## src/rtl/valve_sequencer_if.sv

```systemverilog
`default_nettype none
// ============================================================================
// Module   : valve_sequencer_if
// Purpose  : Bundles the valve request/enable signals between the reservoir
//            level FSM (master) and the valve sequencer (slave).
// Revision : 1.0  initial release
// ============================================================================
interface valve_sequencer_if;
  logic       en;       // run enable, 0 = emergency stop
  logic [3:0] req;      // requested valves {dfr, fr3, fr2, fr1}
  logic [3:0] valve;    // driven valve enables, same mapping as req
  logic       busy;     // some valve differs from its request
  logic       opening;  // one-cycle pulse after each valve opening

  modport master (
    output en,
    output req,
    input  valve,
    input  busy,
    input  opening
  );

  modport slave (
    input  en,
    input  req,
    output valve,
    output busy,
    output opening
  );
endinterface
`default_nettype wire

```

## src/rtl/valve_sequencer.sv

```systemverilog
`default_nettype none
// ============================================================================
// Module   : valve_sequencer
// Purpose  : Converts the requested flow-valve pattern into real valve
//            enables. Openings are staggered (one per STAGGER cycles, lowest
//            index first) to limit supply inrush, every opened valve is held
//            for at least MIN_ON cycles, and en=0 drops all valves at once.
// Revision : 1.0  initial release
// ============================================================================
module valve_sequencer #(
  parameter int unsigned STAGGER = 4,  // cycles between openings, 1..255
  parameter int unsigned MIN_ON  = 8   // minimum open cycles, 1..255
) (
  input  wire logic        clk,
  input  wire logic        resetn,
  valve_sequencer_if.slave bus
);

  // Stagger FSM encoding
  localparam logic [0:0] READY = 1'b0;  // an opening is allowed this edge
  localparam logic [0:0] HOLD  = 1'b1;  // stagger counter still running

  // Counter reload values, truncated to the 8-bit counter width
  localparam logic [7:0] STAGGER_LOAD = 8'(STAGGER - 1);
  localparam logic [7:0] MIN_ON_LOAD  = 8'(MIN_ON - 1);

  // With STAGGER=1 back-to-back openings are allowed and HOLD is never used
  localparam logic USE_HOLD = (STAGGER > 1);

  // --------------------------------------------------------------------------
  // State
  // --------------------------------------------------------------------------
  logic [0:0] stagger_state;
  logic [7:0] stagger_cnt;
  logic [7:0] on_timer [4];
  logic [3:0] valve_cur;
  logic       busy_cur;
  logic       opening_cur;

  // --------------------------------------------------------------------------
  // Next-state decode
  // --------------------------------------------------------------------------
  logic [3:0] pending;     // requested but not yet open
  logic [3:0] lowest_pend; // lowest-index pending valve, one-hot or zero
  logic [3:0] open_sel;    // valve opened on this edge (one-hot or zero)
  logic [3:0] close_sel;   // valves closed on this edge
  logic [3:0] valve_next;  // valve vector after this edge
  logic       open_any;

  // Pick the single valve allowed to open and every valve allowed to close
  always_comb begin
    pending     = bus.req & ~valve_cur;
    // Two's-complement trick isolates the lowest set bit (fr1 wins)
    lowest_pend = pending & (~pending + 4'd1);
    open_sel    = (stagger_state == READY) ? lowest_pend : 4'b0000;
    open_any    = |open_sel;

    close_sel   = 4'b0000;
    for (int i = 0; i < 4; i++) begin
      // A dropped request only closes once the minimum on-time has run out
      close_sel[i] = valve_cur[i] & ~bus.req[i] & (on_timer[i] == 8'd0);
    end

    // Emergency stop drops every valve regardless of its on-timer
    if (bus.en) begin
      valve_next = (valve_cur & ~close_sel) | open_sel;
    end else begin
      valve_next = 4'b0000;
    end
  end

  // --------------------------------------------------------------------------
  // Per-valve minimum on-time counters
  // --------------------------------------------------------------------------
  for (genvar gi = 0; gi < 4; gi++) begin : g_on_timer
    // Load on opening, count down while open, saturate at zero
    always_ff @(posedge clk) begin
      if (!resetn) begin
        on_timer[gi] <= 8'd0;
      end else if (!bus.en) begin
        on_timer[gi] <= 8'd0;
      end else if (open_sel[gi]) begin
        on_timer[gi] <= MIN_ON_LOAD;
      end else if (valve_cur[gi] && (on_timer[gi] != 8'd0)) begin
        on_timer[gi] <= on_timer[gi] - 8'd1;
      end
    end
  end

  // --------------------------------------------------------------------------
  // Stagger FSM: after an opening, block further openings for STAGGER-1 edges
  // --------------------------------------------------------------------------
  // Track the spacing between successive openings
  always_ff @(posedge clk) begin
    if (!resetn) begin
      stagger_state <= READY;
      stagger_cnt   <= 8'd0;
    end else if (!bus.en) begin
      stagger_state <= READY;
      stagger_cnt   <= 8'd0;
    end else begin
      case (stagger_state)
        READY: begin
          if (open_any && USE_HOLD) begin
            stagger_cnt   <= STAGGER_LOAD;
            stagger_state <= HOLD;
          end
        end
        HOLD: begin
          // The edge that brings the counter to zero re-enables openings
          if (stagger_cnt > 8'd1) begin
            stagger_cnt <= stagger_cnt - 8'd1;
          end else begin
            stagger_cnt   <= 8'd0;
            stagger_state <= READY;
          end
        end
        default: begin
          stagger_cnt   <= 8'd0;
          stagger_state <= READY;
        end
      endcase
    end
  end

  // --------------------------------------------------------------------------
  // Registered outputs
  // --------------------------------------------------------------------------
  // Valve enables plus status flags derived from the post-edge valve vector
  always_ff @(posedge clk) begin
    if (!resetn) begin
      valve_cur   <= 4'b0000;
      busy_cur    <= 1'b0;
      opening_cur <= 1'b0;
    end else begin
      valve_cur   <= valve_next;
      busy_cur    <= |(bus.req ^ valve_next);
      opening_cur <= bus.en & open_any;
    end
  end

  assign bus.valve   = valve_cur;
  assign bus.busy    = busy_cur;
  assign bus.opening = opening_cur;

endmodule
`default_nettype wire
```

## src/flat_wrapper.sv

```systemverilog
// flat-port wrapper written by rule: the top's interface ports become plain ports
module valve_sequencer_flat 
#(
  parameter int unsigned STAGGER = 4,                                    
  parameter int unsigned MIN_ON  = 8                                 
)
  (clk, resetn, bus_en, bus_req, bus_valve, bus_busy, bus_opening);
  valve_sequencer_if bus_i ();
  input  wire logic clk;
  input  wire logic resetn;
  input wire logic [$bits(bus_i.en)-1:0] bus_en;
  input wire logic [$bits(bus_i.req)-1:0] bus_req;
  output wire logic [$bits(bus_i.valve)-1:0] bus_valve;
  output wire logic [$bits(bus_i.busy)-1:0] bus_busy;
  output wire logic [$bits(bus_i.opening)-1:0] bus_opening;
  assign bus_i.en = bus_en;
  assign bus_i.req = bus_req;
  assign bus_valve = bus_i.valve;
  assign bus_busy = bus_i.busy;
  assign bus_opening = bus_i.opening;
  valve_sequencer #(.STAGGER(STAGGER), .MIN_ON(MIN_ON)) u_core (.clk(clk), .resetn(resetn), .bus(bus_i));
endmodule
```

## config.mk

```make
export PLATFORM = ihp-sg13g2
export DESIGN_NAME = valve_sequencer_flat
export DESIGN_NICKNAME = d
export VERILOG_FILES = /design/src/rtl/valve_sequencer_if.sv /design/src/rtl/valve_sequencer.sv /design/src/flat_wrapper.sv
export SDC_FILE = /design/constraint.sdc
export NUM_CORES = 1
export LEC_CHECK = 0
export BUFFER_PORTS_ARGS = -buffer_cell sg13g2_buf_2
export CAP_MARGIN = 20
export CORE_UTILIZATION = 60
export DETAILED_ROUTE_END_ITERATION = 8
export GPL_TIMING_DRIVEN = 0
export PLACE_DENSITY = 0.81
export SLEW_MARGIN = 40
export SYNTH_ARGS = -nofsm -noshare
export SYNTH_HDL_FRONTEND = slang
export SYNTH_SLANG_ARGS = --single-unit
```

## constraint.sdc

```tcl
create_clock -name clk -period 1.5 [get_ports clk]
set_clock_uncertainty 0.05 [all_clocks]
set_input_delay 0.225 -clock clk [delete_from_list [all_inputs] [get_ports clk]]
set_output_delay 0.225 -clock clk [all_outputs]
set_load 0.05 [all_outputs]
```

* Word level (Yosys, flattened, before mapping)
Memory sizes are Yosys's and may differ from the RTL's.
Index checks and enable logic that the tools add are counted.
** Word-level totals
- Bits in registers :: 15
- Bits in latches :: 0
- Memory bits (writable) :: 32
- Memory bits (read-only) :: 0
- Bits of input ports :: 7
- Output and inout bits :: 6
- Word-level logic and storage cells :: 123
- Memories kept :: 1
** Memories
- u_core.on_timer :: depth 4, width 8, rd ports 4, clocked after Yosys merged registers in 0, wr ports 4, line valve_sequencer.sv:35 : logic [7:0] on_timer [4];
** Operators by class
- Add/subtract/negate cells :: 6
- $mul :: 0
- Divide/modulo/power cells :: 0
- Order comparisons :: 1
- Eq/ne operators :: 1
- Shifts and indexed selects :: 0
- Mux-type cells :: 60
- Bitwise gates (word level) :: 34
- Reduce and logical (&&, ||, !) cells :: 15
** Operators by type and width (count)
- $mux 8 :: 14
- $mux 1 :: 42
- $sub 8x1->8 const B :: 5
- $logic_not 8->1 :: 4
- $reduce_bool 8->1 :: 4
- $pmux 8 s2 :: 1
- $and 4x4->4 :: 3
- $not 4->4 :: 3
- $or 1x1->1 :: 12
- $and 1x1->1 :: 9
- $gt 8x1->1 const B :: 1
- $mux 4 :: 2
- $reduce_or 4->1 :: 2
- $not 1->1 :: 5
- $add 4x1->4 const B :: 1
- $logic_and 1x1->1 :: 4
- $or 4x4->4 :: 1
- $xor 4x4->4 :: 1
- $ne 2x1->1 const B :: 1
- $pmux 1 s2 :: 1
- $reduce_and 2->1 :: 1

* Depth between registers and ports, before layout
Gate-level depths: netlist of run 1.
- Depth in word-level cells :: 12
- Depth in mapped cells :: 6

* Worst setup path before layout of run 1
No wires, ideal clock.
- Path type :: register -> register
- From :: register u_core.valve_cur[1], in the netlist u_core.bus.valve[1]
- To :: memory u_core.on_timer[2][4]
- Setup time :: 0.126 ns
- Arrival :: 1.051 ns
- Data required time :: 1.324 ns
- Setup slack :: 0.273 ns
- Stages on the path, launching flop included :: 7
- Clock period less this slack :: 1.227 ns
- Path through :: dfrbpq_1 -> buf_8 -> nand2b_2 -> nand4_1 -> and2_1 -> o21ai_1 -> a21oi_1
** RTL lines
- start: declaration :: line valve_sequencer.sv:36 : logic [3:0] valve_cur;
- start signal: assignment :: line valve_sequencer.sv:136 : valve_cur <= valve_next;
- end: declaration :: line valve_sequencer.sv:35

* Worst setup path in the final report of run 1
- From :: register u_core.valve_cur[1], in the netlist u_core.bus.valve[1]
- To :: register u_core.busy_cur, in the netlist u_core.bus.busy
** On the way
- Word-level cells in the longest chain between the ends :: 10
** RTL lines
- $not 4->4 :: line valve_sequencer.sv:52 : pending = bus.req & ~valve_cur;
- $and 4x4->4 :: line valve_sequencer.sv:52
- $not 4->4 :: line valve_sequencer.sv:54 : lowest_pend = pending & (~pending + 4'd1);
- $add 4x1->4 :: line valve_sequencer.sv:54
- $and 4x4->4 :: line valve_sequencer.sv:54
- $mux 4 :: line valve_sequencer.sv:55 : open_sel = (stagger_state == READY) ? lowest_pend : 4'b0000;
- $or 4x4->4 * :: line valve_sequencer.sv:66 : valve_next = (valve_cur & ~close_sel) | open_sel;
- $mux 4 * :: line valve_sequencer.sv:65 : if (bus.en) begin
- $xor 4x4->4 * :: line valve_sequencer.sv:137 : busy_cur <= |(bus.req ^ valve_next);
- $reduce_or 4->1 * :: line valve_sequencer.sv:137
- end signal: assignment :: line valve_sequencer.sv:137
- end: declaration :: line valve_sequencer.sv:37 : logic busy_cur;
Mark *: on every way between the ends. The rest lies on a longest branch, timed or not.
A chain may end at the register's enable or synchronous reset.

==> results of run 1 <==
## synthesized netlist by cell type (2+ instances only)
cell type,instances,share of area [%]
a21oi_1,47,9.1
dfrbpq_1,47,49
nand2_1,28,4.3
nor2_1,28,4.3
o21ai_1,21,4.0
inv_1,15,1.7
nor3_1,11,2.1
a22oi_1,9,2.1
nand3_1,9,1.7
xnor2_1,7,2.2
nand2b_1,6,1.2
nor2b_1,6,1.2
nor4_1,6,1.4
nor4_2,6,2.8
and2_1,5,0.96
a221oi_1,4,1.2
buf_1,4,0.62
or4_1,4,1.2
a21o_1,3,0.81
a21oi_2,3,0.92
buf_2,3,0.58
nand3b_1,3,0.81
nand4_1,3,0.69
or2_1,3,0.58
and4_1,2,0.62
mux2_1,2,0.77
nand2b_2,2,0.62
or3_1,2,0.54
## final timing paths
check / endpoint / start / cells past startpoint / slack (ns)
max: u_core.bus.busy / u_core.bus.valve[1] / 7 / 0.21
min: u_core.bus.valve[3] / bus_req[3] / 3 / 0.15
max reg2reg: u_core.bus.busy / u_core.bus.valve[1] / 7 / 0.21
min reg2reg: u_core.on_timer[3][7] / u_core.on_timer[3][7] / 1 / 0.24
## per-layer routing
metal	global-route usage, %	routed length, um	vias up
Metal3	10.7	3360	81
Metal1	-	-	1203
Metal4	0	397	0
Metal5	0	0	-
Metal2	20.8	4300	1059
## power groups by stage
stage | logic [W] | registers (W) | clock network (W)
2_1_floorplan | 0.000135 | 0.00177 | 0
3_3_place_gp | 0.000190 | 0.00176 | 0
3_5_place_dp | 0.000200 | 0.00176 | 0
4_1_cts | 0.000200 | 0.00174 | 0.000501
5_1_grt | 0.000231 | 0.00174 | 0.000550
6_report | 0.000207 | 0.00174 | 0.000487
## stage by stage
stage               instance area, sq um  util [%]  instances  hold slack [ns]
floorplan                           5040         -        342            0.206
global placement                    5140      67.0        353            0.220
detailed placement                  5210      67.8        362            0.224
CTS                                 5340      69.6        372            0.139
global route                        5370      69.9        375            0.152
finish                              5370      69.9        375            0.150
## timing repair
| action | CTS | global route |
|---|---|---|
| setup buffers | 0 | 3 |
| gates resized for setup | 0 | 0 |
| endpoints found under the setup margin | 0 | 4 |
## cells by family (layout without fill, tap and decap cells)
kind of cell / Yosys count / after routing / share of synthesized area (%)
AOI/OAI and AO/OA: 87 / 87 / 18.1
xor gates and xnor gates: 8 / 8 / 2.47
buffers and inverters: 24 / 57 / 3.58
DFF: 47 / 47 / 48.9
muxes: 2 / 2 / 0.771
other: 1 / 47 / 0.154
and+or+nand+nor: 127 / 127 / 26.0
## worst max-delay path, cell delays in order (launching register included)
cell and delay, ns:
dfrbpq_1 0.21, buf_8 0.08, buf_1 0.14, inv_1 0.14
a21oi_2 0.17, a221oi_1 0.13, nor3_1 0.14, or3_1 0.12
## registers in the layout, summed over array words and instances, names as in the netlist
register and cells:
u_core.on_timer 32, u_core.bus.busy 1, u_core.stagger_state 1, u_core.bus.opening 1
u_core.bus.valve 4, u_core.stagger_cnt 8
## final cells by class
| cell class | count | area share (%) |
|---|---|---|
| flip-flops and latches | 47 | 42.9 |
| tie cells | 47 | 6.36 |
| clock inverters | 1 | 0.101 |
| inverters | 16 | 1.66 |
| plain buffers | 8 | 1.49 |
| repair buffers | 23 | 3.52 |
| multi-input cells | 224 | 41.5 |
| clock buffers | 9 | 2.43 |
## cell usage in the layout, fill, tap and decap left out, drive strengths merged, types with 3 or more instances in the layout
| cell | netlist | routed |
|---|---|---|
| nor3 | 12 | 12 |
| dfrbpq | 47 | 47 |
| nand2 | 28 | 28 |
| tiehi | 1 | 47 |
| nor2b | 6 | 6 |
| nand3b | 3 | 3 |
| a21o | 3 | 3 |
| buf | 8 | 40 |
| o21ai | 21 | 21 |
| a22oi | 9 | 9 |
| nor4 | 12 | 12 |
| or4 | 4 | 4 |
| or2 | 3 | 3 |
| nor2 | 28 | 28 |
| nand3 | 9 | 9 |
| a21oi | 50 | 50 |
| a221oi | 4 | 4 |
| nand2b | 8 | 8 |
| nand4 | 3 | 3 |
| and2 | 5 | 5 |
| xnor2 | 7 | 7 |
| inv | 16 | 17 |
| and4 | 3 | 3 |
==> metrics, run 1 <==
transition time of the tightest slew-check pin=0.404 ns; area taken by multi-input logic gates=2230 sq um; power density relative to cell area=453 nW/um^2; maximum operating frequency=773 MHz; final cycle utilization of the critical path=86.3%; count of input and output buffers=11; clock buffer count from CTS=9; number of rows created at floorplan=23; path class of the lowest-slack min-delay path=in -> reg; minimum clock period after layout=1.29 ns; clock buffer depth=2; critical path data arrival time=1.36 ns; number of tap instances=0; LEAKAGE=164 nW; number of buffers added to fix hold violations after cts=0; Fin Setup TNS=0 ns; PnR Total Power=0.00243 W; number of diodes added for antenna fixing=0; share of synthesized area occupied by flip-flops and latches=48.9%; Post-Place Setup Slack=0.0322 ns; DIE AREA=15300 sq um; type of the setup path with the least slack=reg -> reg; global-route wire length before repair=13400 um; Comb pwr share=8.5%; hold violation count in the final report=0; sequential standard cell area=2300 sq um; number of antenna violations at the first check in global routing=0; x dimension of the die=124 um; number of levels in the clock H-tree=3; Vias/cell=6.25; DRT antenna net count=0; Avg Inst Size Synth=15.9 sq um; final setup margin=0.206 ns; synthesis-to-layout area growth=14.0%; clock-pin slew reported for the worst setup and hold paths after clock tree synthesis=0.05 ns; kind of end point of the critical path=flip-flop; Net count, final=383; Floorplan Core Area=7680 sq um; switching power summed over all nets=0.000418 W; RD Place Congestion=0.463; largest vdd supply drop=3840 uV; final setup violating endpoints=0; via count of the first global-routing pass=2299; io pins=13; DRC errors left=0; number of pins with negative max-slew slack in the final report=0; Relative slew margins=83.9%; Fillers=389; critical path data required time=1.56 ns; highest fanout seen on the critical path=8; unrepaired setup endpoints after global routing=false; Switching Share=17.2%; post-synthesis register bit count=47; share of total power in sequential cells=71.5%; number of instances in the synthesized netlist=296; Internal Pwr Total=0.00201 W; post-synthesis instance area=4710 sq um; sum of overflow across all layers after global routing=0; later-pin clock latency in the skew report=0.23 ns; Sink Count=47; combined global-route utilization of all metal layers=7.54%; clock share of power=20.0%; max capacitance violation total=0; hpwl dp=6090 um; ratio of cells with drive above 1 in the final layout=10.4%; pins over their fanout limit=0; height of the die=124 um; first-pass iteration count of the detailed router=4; Critical Path Start Type=flip-flop; wire length per cell=21.5 um; most used flip-flop cell after synthesis=dfrbpq_1; largest net degree at the start of global routing=9; DR vias=2343; number of library cell types mapped by synthesis=35; CTS Root Cell=buf_4; status=complete, no violations; detailed router's first-iteration violation count=145; clock tree from TritonCTS=built; initial core utilization=61.3%; routed wire length=8060 um; Warnings, synthesis=1
No activity file was read; power rests on OpenSTA's default activity.
==> run 2: changes to the inputs <==
--- a/config.mk
+++ b/config.mk
@@ -11,6 +11,7 @@
 export DETAILED_ROUTE_END_ITERATION = 8
 export GPL_TIMING_DRIVEN = 0
 export PLACE_DENSITY = 0.81
+export RECOVER_POWER = 50
 export SLEW_MARGIN = 40
 export SYNTH_ARGS = -nofsm -noshare
 export SYNTH_HDL_FRONTEND = slang
==> run 2 against run 1 <==
Effect of this change:
- final cell count unchanged
- total power is 0.14% lower
- routed wire length decreased by 0.42%
- core utilization down 0.50 points
- worst setup slack got worse by 0.0083 ns
==> metrics, run 2 (synthesis results as in run 1) <==
post-route Metal2 wirelength=4330 um (was 4300 um); Floorplan Core Area=7680 sq um (unchanged); unrepaired setup endpoints after global routing=false (unchanged); routed wire length on Metal4=406 um (was 397 um); x dimension of the die=124 um (unchanged); amount of wire on Metal3 after detailed routing=3280 um (was 3360 um); buffer count from post-CTS setup fixing=0 (unchanged); flip-flop count of the largest register after layout=32 (unchanged); ratio of cells with drive above 1 in the final layout=7.20% (was 10.4%); Fin Setup TNS=0 ns (unchanged); max capacitance violation total=0 (unchanged); number of diodes added for antenna fixing=0 (unchanged); routed wire length=8020 um (was 8060 um); RD Place Congestion=0.463 (unchanged); status=complete, no violations (unchanged); DR vias=2362 (was 2343); final cycle utilization of the critical path=86.8% (was 86.3%); Sink Count=47 (unchanged); number of antenna violations at the first check in global routing=0 (unchanged); final setup violating endpoints=0 (unchanged); final setup margin=0.197 ns (was 0.206 ns); via count of the first global-routing pass=2299 (unchanged); CTS Root Cell=buf_4 (unchanged); pins over their fanout limit=0 (unchanged); hpwl dp=6090 um (unchanged); detailed router's first-iteration violation count=159 (was 145); clock buffer depth=2 (unchanged); wire length per cell=21.4 um (was 21.5 um); Post-Place Setup Slack=0.0322 ns (unchanged); first-pass iteration count of the detailed router=4 (unchanged); Relative slew margins=82.7% (was 83.9%); Net count, final=383 (unchanged); highest metal layer with signal wires=Metal4 (unchanged); DIE AREA=15300 sq um (unchanged); later-pin clock latency in the skew report=0.23 ns (about the same); register containing the most flip-flops in the final layout=u_core.on_timer (unchanged); leading cell types in the layout, fill and taps excluded=a21oi_1 (48), dfrbpq_1 (47), tiehi (47) (was a21oi_1 (47), dfrbpq_1 (47), tiehi (47)); Worst Hold Slack=0.150 ns (about the same); DRT antenna net count=0 (unchanged); DRC errors left=0 (unchanged); number of pins with negative max-slew slack in the final report=0 (unchanged); commonest non-fill, non-tap cell in the layout=a21oi_1; number of tap instances=0 (unchanged); count of input and output buffers=11 (unchanged); path class of the lowest-slack min-delay path=in -> reg (unchanged); number of levels in the clock H-tree=3 (unchanged); number of rows created at floorplan=23 (unchanged); post-cts resize count=0 (unchanged); largest vdd supply drop=3840 uV (about the same); type of the setup path with the least slack=reg -> reg (unchanged); largest net degree at the start of global routing=9 (unchanged); clock buffer count from CTS=9 (unchanged); critical path data required time=1.56 ns (about the same); LEAKAGE=164 nW (about the same); initial core utilization=61.3% (unchanged); hold violation count in the final report=0 (unchanged); maximum operating frequency=768 MHz (was 773 MHz); minimum clock period after layout=1.30 ns (was 1.29 ns); number of buffers added to fix hold violations after cts=0 (unchanged); io pins=13 (unchanged); clock-pin slew reported for the worst setup and hold paths after clock tree synthesis=0.05 ns (about the same); Fillers=400 (was 389); global-route wire length before repair=13400 um (unchanged); Vias/cell=6.30 (was 6.25); critical path data arrival time=1.37 ns (was 1.36 ns); Critical Path Start Type=flip-flop (unchanged); kind of end point of the critical path=flip-flop (unchanged); synthesis-to-layout area growth=13.2% (was 14.0%); combined global-route utilization of all metal layers=7.54% (unchanged); clock tree from TritonCTS=built (unchanged); sum of overflow across all layers after global routing=0 (unchanged); height of the die=124 um (unchanged); transition time of the tightest slew-check pin=0.435 ns (was 0.404 ns); power density relative to cell area=456 nW/um^2 (was 453 nW/um^2); highest fanout seen on the critical path=8 (unchanged)
-- run 2: critical path, stage by stage (launching register included) --
cell,delay (ns)
dfrbpq_1,0.22
inv_1,0.11
buf_1,0.12
buf_1,0.17
nand3_1,0.15
o21ai_1,0.14
a21oi_1,0.08
or3_1,0.14
-- run 2: final timing paths --
check	from	to	slack, ns	cells past startpoint
max	u_core.stagger_state	u_core.bus.busy	0.20	7
min	bus_req[3]	u_core.bus.valve[3]	0.15	3
min reg2reg	u_core.on_timer[3][7]	u_core.on_timer[3][7]	0.24	1
max reg2reg	u_core.stagger_state	u_core.bus.busy	0.20	7
-- run 2: routing by layer --
layer	vias to the layer above	global-route usage, %
Metal3	93	10.7
Metal2	1069	20.8
Metal5	-	0
Metal1	1200	-
Metal4	0	0
-- run 2: cell type report --
type	count	area, sq um	share of cell area (%)
sequential	47	2300	43.2
multi-input combinational	224	2210	41.4
tie	47	341	6.40
timing repair buffer	23	178	3.34
clock buffer	9	131	2.45
inverter	16	87.1	1.63
buffer	8	76.2	1.43
clock inverter	1	5.44	0.102
-- run 2: power by group --
part	internal, W	switching (W)
logic	0.0000672	0.000136
clock network	0.000223	0.000265
registers	0.00172	0.0000165
-- run 2: through the flow --
| step | std cells | utilization, % | area (sq um) | total power [W] |
|---|---|---|---|---|
| 2_1_floorplan | 342 | - | 5040 | 0.00190 |
| 3_3_place_gp | 353 | 67.0 | 5140 | 0.00195 |
| 3_5_place_dp | 362 | 67.8 | 5210 | 0.00196 |
| 4_1_cts | 372 | 69.6 | 5340 | 0.00244 |
| 5_1_grt | 375 | 69.4 | 5330 | 0.00251 |
| 6_report | 375 | 69.4 | 5330 | 0.00243 |
==> run 3: changes to the inputs <==
--- a/config.mk
+++ b/config.mk
@@ -7,10 +7,11 @@
 export LEC_CHECK = 0
 export BUFFER_PORTS_ARGS = -buffer_cell sg13g2_buf_2
 export CAP_MARGIN = 20
-export CORE_UTILIZATION = 60
+export CORE_UTILIZATION = 62
+export CTS_BUF_LIST = sg13g2_buf_4 sg13g2_buf_8
 export DETAILED_ROUTE_END_ITERATION = 8
 export GPL_TIMING_DRIVEN = 0
-export PLACE_DENSITY = 0.81
+export PLACE_DENSITY = 0.83
 export RECOVER_POWER = 50
 export SLEW_MARGIN = 40
 export SYNTH_ARGS = -nofsm -noshare
==> run 3 against run 2 <==
Effect of this change:
- clock power fell by 3%
- maximum frequency fell by 4.6%
- sequential power barely moved
- combinational power fell by 2%
- final cell count fell by 0.80%
- count of clock-buffer cells in the layout did not move
- routed wire length fell by 5.5%
- largest power group unchanged
- cell area fell by 0.27%
- sequential share of layout area rose by 0.12 points
- total power fell by 0.68%
==> metrics, run 3 (synthesis results as in run 1) <==
register containing the most flip-flops in the final layout=u_core.on_timer (unchanged); worst-case reg-to-reg path depth=7 (unchanged); number of levels in the clock H-tree=3 (unchanged); Relative slew margins=84.0% (was 82.7%); final cycle utilization of the critical path=91.0% (was 86.8%); worst hold path depth=3 (unchanged); number of buffers added to fix hold violations after cts=0 (unchanged); Post-Place Cells=362 (unchanged); synthesis-to-layout area growth=12.9% (was 13.2%); pins over their fanout limit=0 (unchanged); combined global-route utilization of all metal layers=7.57% (was 7.54%); largest net degree at the start of global routing=9 (unchanged); sum of overflow across all layers after global routing=0 (unchanged); initial core utilization=65.2% (was 61.3%); max capacitance violation total=0 (unchanged); number of rows created at floorplan=22 (was 23); DR vias=2269 (was 2362); type of the setup path with the least slack=reg -> reg (unchanged); RD Place Congestion=0.469 (was 0.463); DRC errors left=0 (unchanged); share of the core filled with cells in the final layout=73.6% (was 69.4%); routed wire length=7580 um (was 8020 um); Vias/cell=6.10 (was 6.30); origin of the worst min-delay path=bus_req[3] (unchanged); status=complete, no violations (unchanged); minimum clock period after layout=1.37 ns (was 1.30 ns); hold violation count in the final report=0 (unchanged); number of pins with negative max-slew slack in the final report=0 (unchanged); flop2flop setup slack=0.13 ns (was 0.20 ns); Critical Path Start Type=flip-flop (unchanged); post-layout instance area=5310 sq um (was 5330 sq um); Net count, final=380 (was 383); highest fanout seen on the critical path=8 (unchanged); height of the die=122 um (was 124 um); detailed router's first-iteration violation count=189 (was 159); endpoint of the worst register-to-register path=u_core.on_timer[2][4] (was u_core.bus.busy); clock buffer count from CTS=9 (unchanged); ratio of cells with drive above 1 in the final layout=7.26% (was 7.20%); reg-to-reg startpoint=u_core.bus.valve[1] (was u_core.stagger_state); amount of wire on Metal3 after detailed routing=3330 um (was 3280 um); DRT antenna net count=0 (unchanged); CTS Root Cell=buf_4 (unchanged); later-pin clock latency in the skew report=0.22 ns (was 0.23 ns); via count of the first global-routing pass=2251 (was 2299); critical path data arrival time=1.42 ns (was 1.37 ns); maximum operating frequency=732 MHz (was 768 MHz); routed wire length on Metal4=271 um (was 406 um); Fin Setup TNS=0 ns (unchanged); DIE AREA=14900 sq um (was 15300 sq um); Fillers=341 (was 400); Post-Place Cell Area=5210 sq um (unchanged); largest vdd supply drop=4900 uV (was 3840 uV); kind of end point of the critical path=flip-flop (unchanged); clock-pin slew reported for the worst setup and hold paths after clock tree synthesis=0.04 ns (was 0.05 ns); post-cts resize count=0 (unchanged); count of input and output buffers=11 (unchanged); number of antenna violations at the first check in global routing=0 (unchanged); unrepaired setup endpoints after global routing=false (unchanged); buffer count from post-CTS setup fixing=0 (unchanged); Floorplan Core Area=7220 sq um (was 7680 sq um); flip-flop count of the largest register after layout=32 (unchanged); clock tree from TritonCTS=built (unchanged); global-route wire length before repair=12700 um (was 13400 um); number of tap instances=0 (unchanged); number of diodes added for antenna fixing=0 (unchanged); first-pass iteration count of the detailed router=4 (unchanged); final setup violating endpoints=0 (unchanged); x dimension of the die=122 um (was 124 um); transition time of the tightest slew-check pin=0.401 ns (was 0.435 ns); LEAKAGE=142 nW (was 164 nW); hpwl dp=5760 um (was 6090 um); capture endpoint of the worst hold path=u_core.bus.valve[3] (unchanged); final cell count without fillers=372 (was 375); PnR Total Power=0.00241 W (was 0.00243 W); leading cell types in the layout, fill and taps excluded=a21oi_1 (47), dfrbpq_1 (47), tiehi (47) (was a21oi_1 (48), dfrbpq_1 (47), tiehi (47)); clock buffer depth=2 (unchanged); post-route Metal2 wirelength=3980 um (was 4330 um); io pins=13 (unchanged); path class of the lowest-slack min-delay path=in -> reg (unchanged); wire length per cell=20.4 um (was 21.4 um); power density relative to cell area=454 nW/um^2 (was 456 nW/um^2); critical path data required time=1.56 ns (about the same); Sink Count=47 (unchanged)
[run 3: where the power goes]
group / total (W) / switching (W) / internal, W
sequential: 0.00174 / 0.0000166 / 0.00172
clock: 0.000474 / 0.000252 / 0.000222
combinational: 0.000199 / 0.000134 / 0.0000655
total: 0.00241 / 0.000402 / 0.00201
[run 3: worst max path at each step]
stage,slack (ns),end,depth (start not counted),start
3_3_place_gp,0.20,u_core.on_timer[3][4],6,bus_req[0]
6_report,0.13,u_core.on_timer[2][4],7,u_core.bus.valve[1]
4_1_cts,0.11,u_core.on_timer[2][6],7,u_core.bus.valve[1]
3_5_place_dp,0.07,u_core.on_timer[3][6],8,bus_en
5_1_grt,0.01,u_core.on_timer[2][6],7,u_core.bus.valve[1]
2_1_floorplan,0.27,u_core.on_timer[2][4],6,u_core.bus.valve[1]
[run 3: layout make-up]
type / instances / area (sq um) / share of cell area, %
clock buffer: 9 / 131 / 2.46
clock inverter: 1 / 5.44 / 0.102
sequential: 47 / 2300 / 43.3
timing repair buffer: 20 / 154 / 2.90
multi-input combinational: 224 / 2220 / 41.8
inverter: 16 / 87.1 / 1.64
tie: 47 / 341 / 6.42
buffer: 8 / 74.4 / 1.40
[run 3: metrics by stage]
stage                     worst slack (ns)  hold WS (ns)
after global routing                0.0100         0.144
after global placement               0.197         0.215
after floorplan                      0.273         0.206
final                                0.135         0.153
after detailed placement            0.0654         0.226
after CTS                            0.110         0.144
[run 3: layer usage]
layer,up-vias,part of all wire [%],GRT usage [%]
Metal1,1204,-,-
Metal2,991,52,18.8
Metal3,74,44,12.2
Metal4,0,3.6,0
Metal5,-,0,0
[run 3: critical path, cell delays in order, from the launching register on]
cell and delay [ns]:
dfrbpq_1 0.20, buf_8 0.08, buf_1 0.14, nand2b_2 0.15
nand4_1 0.27, and2_1 0.18, o21ai_1 0.11, a21oi_1 0.07
